File: src/rtl/imem_stream_loader.sv
// imem_stream_loader: serially loads a program into a DEPTH x 64-bit buffer and
// streams it to fetch as aligned 2-instruction packets with stall and redirect.
module imem_stream_loader #(
   parameter int          DEPTH     = 16,
   parameter int          CHUNK_W   = 10,
   parameter logic [31:0] BASE_ADDR = 32'h0000_0000
) (
   input  logic                    clk,
   input  logic                    reset,
   input  logic                    load_en,
   input  logic                    load_strobe,
   input  logic [CHUNK_W-1:0]      load_data,
   input  logic                    start,
   input  logic                    ext_stall,
   input  logic                    ext_flush,
   input  logic [31:0]             redirect_pc,
   output logic [31:0]             fetch_addr,
   output logic                    fetch_addr_valid,
   output logic [63:0]             fetched_data,
   output logic [$clog2(DEPTH):0]  loaded_words,
   output logic                    overflow,
   output logic [1:0]              state_o
);
   localparam int IW  = $clog2(DEPTH);
   localparam int LW  = IW + 1;
   localparam int NCH = (64 + CHUNK_W - 1) / CHUNK_W;
   localparam int AW  = NCH * CHUNK_W;
   localparam int CW  = NCH > 1 ? $clog2(NCH) : 1;
   typedef enum logic [1:0] {IDLE, LOAD, RUN, DONE} state_t;
   state_t          state;
   logic [63:0]     mem [DEPTH];
   logic [AW-1:0]   acc, acc_n;
   logic [CW-1:0]   chunk_cnt;
   logic [LW-1:0]   rd_idx, nxt_idx;
   logic [31:0]     fl_idx;
   logic            fl_hit, full, accept, last_chunk;
   // chunk 0 starts a fresh word; bits beyond 63 of the last chunk are dropped at commit
   always_comb begin
      acc_n = chunk_cnt == '0 ? '0 : acc;
      acc_n[chunk_cnt*CHUNK_W +: CHUNK_W] = load_data;
   end
   assign full       = loaded_words == LW'(DEPTH);
   assign accept     = state == LOAD && load_en && load_strobe && !full;
   assign last_chunk = chunk_cnt == CW'(NCH - 1);
   assign nxt_idx    = rd_idx + LW'(1);
   assign fl_idx     = (redirect_pc - BASE_ADDR) >> 3;
   assign fl_hit     = fl_idx < 32'(loaded_words);
   assign state_o    = state;
   always_ff @(posedge clk)
      if (accept && last_chunk) mem[loaded_words[IW-1:0]] <= acc_n[63:0];
   always_ff @(posedge clk or negedge reset) begin
      if (!reset) begin
         state            <= IDLE;
         fetch_addr       <= '0;
         fetch_addr_valid <= 1'b0;
         fetched_data     <= '0;
         loaded_words     <= '0;
         overflow         <= 1'b0;
         chunk_cnt        <= '0;
         rd_idx           <= '0;
         acc              <= '0;
      end else if ((state == RUN || state == DONE) && ext_flush) begin
         fetch_addr       <= redirect_pc & ~32'd7;
         fetch_addr_valid <= fl_hit;
         state            <= fl_hit ? RUN : DONE;
         if (fl_hit) begin
            rd_idx       <= LW'(fl_idx);
            fetched_data <= mem[fl_idx[IW-1:0]];
         end
      end else if ((state == IDLE || state == DONE) && load_en) begin
         state        <= LOAD;
         loaded_words <= '0;
         chunk_cnt    <= '0;
      end else if (state == IDLE && start && loaded_words != '0) begin
         state            <= RUN;
         rd_idx           <= '0;
         fetch_addr       <= BASE_ADDR;
         fetch_addr_valid <= 1'b1;
         fetched_data     <= mem[0];
      end else if (state == LOAD) begin
         if (!load_en) begin
            state     <= IDLE;
            chunk_cnt <= '0;
         end else if (load_strobe && full) begin
            overflow <= 1'b1;
         end else if (accept) begin
            acc       <= acc_n;
            chunk_cnt <= last_chunk ? '0 : chunk_cnt + CW'(1);
            if (last_chunk) loaded_words <= loaded_words + LW'(1);
         end
      end else if (state == RUN && !ext_stall) begin
         rd_idx <= nxt_idx;
         if (nxt_idx == loaded_words) begin
            fetch_addr_valid <= 1'b0;
            state            <= DONE;
         end else begin
            fetch_addr   <= fetch_addr + 32'd8;
            fetched_data <= mem[nxt_idx[IW-1:0]];
         end
      end
   end
endmodule
File: config.mk
export PLATFORM = asap7
export DESIGN_NAME = imem_stream_loader
export DESIGN_NICKNAME = d
export VERILOG_FILES = /design/src/rtl/imem_stream_loader.sv
export SDC_FILE = /design/constraint.sdc
export NUM_CORES = 2
export LEC_CHECK = 0
export BUFFER_PORTS_ARGS = -buffer_cell BUFx4_ASAP7_75t_R
export CAP_MARGIN = 10
export CORE_MARGIN = 0.75
export CORE_UTILIZATION = 55
export CORNER = TC
export CTS_BUF_LIST = BUFx4_ASAP7_75t_R BUFx8_ASAP7_75t_R
export DETAILED_ROUTE_END_ITERATION = 12
export GPL_TIMING_DRIVEN = 0
export PLACE_DENSITY = 0.84
export SLEW_MARGIN = 20
export SYNTH_ARGS = -nofsm -noshare
export SYNTH_HDL_FRONTEND = slang
export SYNTH_SLANG_ARGS = --single-unit
File: constraint.sdc
# times in ps, capacitances in fF
create_clock -name clk -period 390 [get_ports clk]
set_clock_uncertainty 10 [all_clocks]
set_input_delay 78 -clock clk [delete_from_list [all_inputs] [get_ports clk]]
set_output_delay 78 -clock clk [all_outputs]
set_load 0.5 [all_outputs]
==> summary.txt <==
Placed design
  – Final HPWL DP: approximately 24000 um
  – PortBufs: roughly 140
  – Worst Setup Slack post-DPL: -191.0 ps
  – GPL Wtd Cong: around 0.67

Yosys
  – Register area share after synthesis: between 30% and 40%
  – Warnings from Yosys: 1
  – Cells after Synth: 8257
  – Netlist cell types: 39
  – Syn_area_per_cell: 0.1216 um2
  – Synth Register Bits: approximately 1200
  – Mapped cell area: 0.001004 mm2

Floorplan
  – Row cnt: ~160
  – Starting Density: 55.09%
  – Ports: around 150
  – Total core area: 0.001822 mm2
  – DIE WIDTH: approximately 44 um
  – DIE HEIGHT: approximately 44 um
  – DIE AREA: 0.001956 mm2

Clock network
  – Clk sinks: 1198
  – CTS H-tree lvls: 4
  – CTS tree: done
  – Clock Root Buffer: BUFx8
  – TritonCTS buffer count: between 100 and 150
  – Maximum clock path buffer count: 3
  – Clk Latency, worst-skew pair: 114 ps
  – Clock transition at the registers of the reported paths: roughly 17 ps

Status
  – Violated checks: setup timing
  – Status: finished with violations

Power
  – Gate power share: between 40 and 50%
  – Sw Pwr: 0.005077 W
  – LEAKAGE: 1115 nW
  – Power density cells: around 12000 mW/mm2
  – Peak supply drop: 5.952 mV
  – Sequential share of power: a little under a third
  – Power share of the clock group: a little under a quarter
  – Switching Share: between 30% and 40%
  – P_int: 0.008437 W

Final layout
  – Layout Nets: 8846
  – Most common cell after layout, fill and taps aside: NAND2x1
  – Most frequent cells in the layout: 1967 x NAND2x1, 1309 x OA21x2, 1024 x DFFHQNx1
  – Layout area overhead: 8.822%
  – Utilization after layout: 59.95%
  – Number of antenna diodes: 0
  – Share of post-route cells with drive strength above 1: between 30% and 40%
  – Filler cell count: between 9000 and 10000

Detailed routing
  – TritonRoute pass-1 iters: 5
  – DRT Wirelength: 32650 um
  – Detail Route Antenna Nets: 0
  – Wire length per cell: around 3.5 um
  – Initial DRC count: between 2000 and 2500
  – Via density: around 9.1
  – Vias: around 84000
  – DRC Markers: 0

Global route
  – Grt ovf: 0
  – Largest net degree at the start of global routing: 63
  – Total GRT Usage: around a fifth
  – Number of global-route vias before repair: just over 70000
  – Global-route wire length before repair: 45350 um

STA
  – RSZ-0062 raised after global routing: yes
  – Peak Freq: 2367 MHz
  – Max Slew Vio Count: 0
  – Measured slew at the worst slew-check pin: about 150 ps
  – Post-route setup slack: -32.45 ps
  – Final Cycle Share: 108.3%
  – Tmin final: approximately 420 ps
  – Slew headroom: a little over half
  – # setup viols final: 935
  – Fin. Hold Viols: 0

Critical path
  – Worst setup SP type: flip-flop
  – Worst EP required: about 480 ps
  – Crit path capture type: flip-flop
  – CP Class: reg2reg
  – Largest stage delay, worst path: between 60 and 70 ps
  – Cell class contributing the biggest share of worst-path delay: buffers and inverters
  – Crit path max-delay cell type: DFFASRHQNx1
  – CP max FO: 10
  – WP buf/inv: 6
  – Worst EP arrival: ~510 ps
  – Worst path cell trace: INVx1, AND5x2, OR3x2, BUFx6f, BUFx12f, OR3x1, BUFx10, BUFx6f, BUFx12f, NAND2x1, OA21x2

Min path
  – HP Class: in2reg

Run
  – Max-Cap Viols: 0
-- power by group through the flow --
stage	sequential [W]	combinational [W]	clock [W]
5_1_grt	0.00414	0.00626	0.00327
3_3_place_gp	0.00424	0.00583	0
6_report	0.00413	0.00620	0.00318
4_1_cts	0.00413	0.00598	0.00314
3_5_place_dp	0.00424	0.00588	0
2_1_floorplan	0.00422	0.00442	0
-- state kept, by name, indices dropped and copies added (netlist names) --
register,cells
rd_idx,5
fetch_addr,29
loaded_words,5
acc,64
fetched_data,64
fetch_addr_valid,1
mem,1024
state_o,2
overflow,1
chunk_cnt,3
-- Yosys cell counts --
cell | count | area, um2
OA211x2 | 752 | 87.71
TIEHIx1 | 1 | 0.04374
NAND3x1 | 3 | 0.4811
OA21x2 | 1309 | 133.6
DFFHQNx1 | 1024 | 298.6
OR3x1 | 367 | 32.11
OAI21x1 | 26 | 3.033
OA31x2 | 2 | 0.4374
NOR3x1 | 2 | 0.3208
AOI21x1 | 13 | 1.516
AOI22x1 | 5 | 0.7290
AO32x1 | 50 | 5.832
NOR2x1 | 217 | 18.98
BUFx4f | 4 | 0.4666
AO22x1 | 16 | 2.100
INVx1 | 658 | 28.78
OR5x1 | 10 | 1.166
OA22x2 | 18 | 2.624
BUFx12f | 15 | 3.937
TIELOx1 | 1 | 0.04374
OR2x2 | 23 | 2.012
BUFx6f | 33 | 4.811
XNOR2x2 | 10 | 1.604
AO221x1 | 67 | 9.769
OAI22x1 | 20 | 2.916
AND2x2 | 17 | 1.487
BUFx3 | 77 | 6.736
NAND2x2 | 1 | 0.1458
AO21x1 | 536 | 46.89
AO31x2 | 1 | 0.2333
OR4x1 | 89 | 9.083
AND5x1 | 4 | 0.4666
AND4x1 | 75 | 7.655
NAND2x1 | 1971 | 172.4
DFFASRHQNx1 | 174 | 65.96
BUFx2 | 654 | 47.68
AND3x1 | 7 | 0.6124
AOI211x1 | 1 | 0.1750
XOR2x2 | 4 | 0.6415
-- worst register-to-register path: cells and delay by family, from the launching register on --
family                 cells  stage delay [ps]
buffers and inverters      6              162
flip-flops                 1               64
AO/OA/AOI/OAI              1               23
AND/OR/NAND/NOR            4              149
-- routing by layer --
| metal | part of all wire (%) | track usage (%) | routed length, um |
|---|---|---|---|
| M6 | 0.18 | 0.1232 | 60 |
| M4 | 20 | 9.928 | 6411 |
| M2 | 29 | 40.66 | 9497 |
| M3 | 46 | 37.07 | 14880 |
| M7 | 0.031 | 0.04518 | 10 |
| M5 | 5.5 | 6.968 | 1787 |
-- metrics by stage --
step	power [W]	hold WS, ps	instances	area, um2	TNS, ps
detailed placement	0.01012	47.01	8977	1039	-61307
floorplan	0.008638	43.74	8432	1011	0
finish	0.01351	9.319	9305	1092	-11396
global placement	0.01007	45.92	8972	1038	-62016
CTS	0.01325	0.4875	9295	1088	-5729
global route	0.01368	0.5440	9305	1092	-13002
-- worst paths after layout --
check,cells past startpoint,start,endpoint,slack (ps)
worst max-delay path,11,loaded_words[4]$_DFFE_PN0P_,mem[4][37]$_DFFE_PP_,-32
worst min-delay path,3,redirect_pc[26],fetch_addr[26]$_DFFE_PN0P_,9
worst max register to register,11,loaded_words[4]$_DFFE_PN0P_,mem[4][37]$_DFFE_PP_,-32
worst min register to register,1,overflow$_DFFE_PN0P_,overflow$_DFFE_PN0P_,47
max in group asynchronous,6,reset,fetched_data[59]$_DFFE_PN0P_,112
min in group asynchronous,3,reset,fetched_data[27]$_DFFE_PN0P_,11
-- cells by family (layout without fill, tap and decap cells) --
| kind of cell | after synthesis | after routing | synth area share, % |
|---|---|---|---|
| compound gates | 2816 | 2816 | 29.64 |
| xor+xnor | 14 | 14 | 0.2237 |
| buf+inv | 1441 | 1918 | 9.206 |
| flops | 1198 | 1198 | 36.32 |
| other cells | 2 | 177 | 0.008715 |
| simple gates | 2786 | 2786 | 24.60 |
-- what timing repair did --
| item | in CTS | in global routing |
|---|---|---|
| cloned | 6 | 2 |
| endpoints found under the setup margin | 1127 | 1097 |
| setup buffers | 29 | 9 |
| resized for setup | 163 | 105 |
| endpoints found under the hold margin | 95 | 0 |
| hold buffers | 24 | 0 |
| pin swaps | 12 | 17 |
-- cell type report --
class	instances	area [um2]	share of cell area, %
Clock inverter	20	1.545	0.1415
Timing Repair Buffer	218	23.61	2.161
Multi-Input combinational cell	5616	547.6	50.13
Clock buffer	240	37.03	3.390
Inverter	658	28.90	2.645
Sequential cell	1198	364.6	33.37
Tie cell	177	7.742	0.7087
Tap cell	396	11.55	1.057
Buffer	782	69.88	6.397
Note: power is estimated with default switching activity, not from simulation.
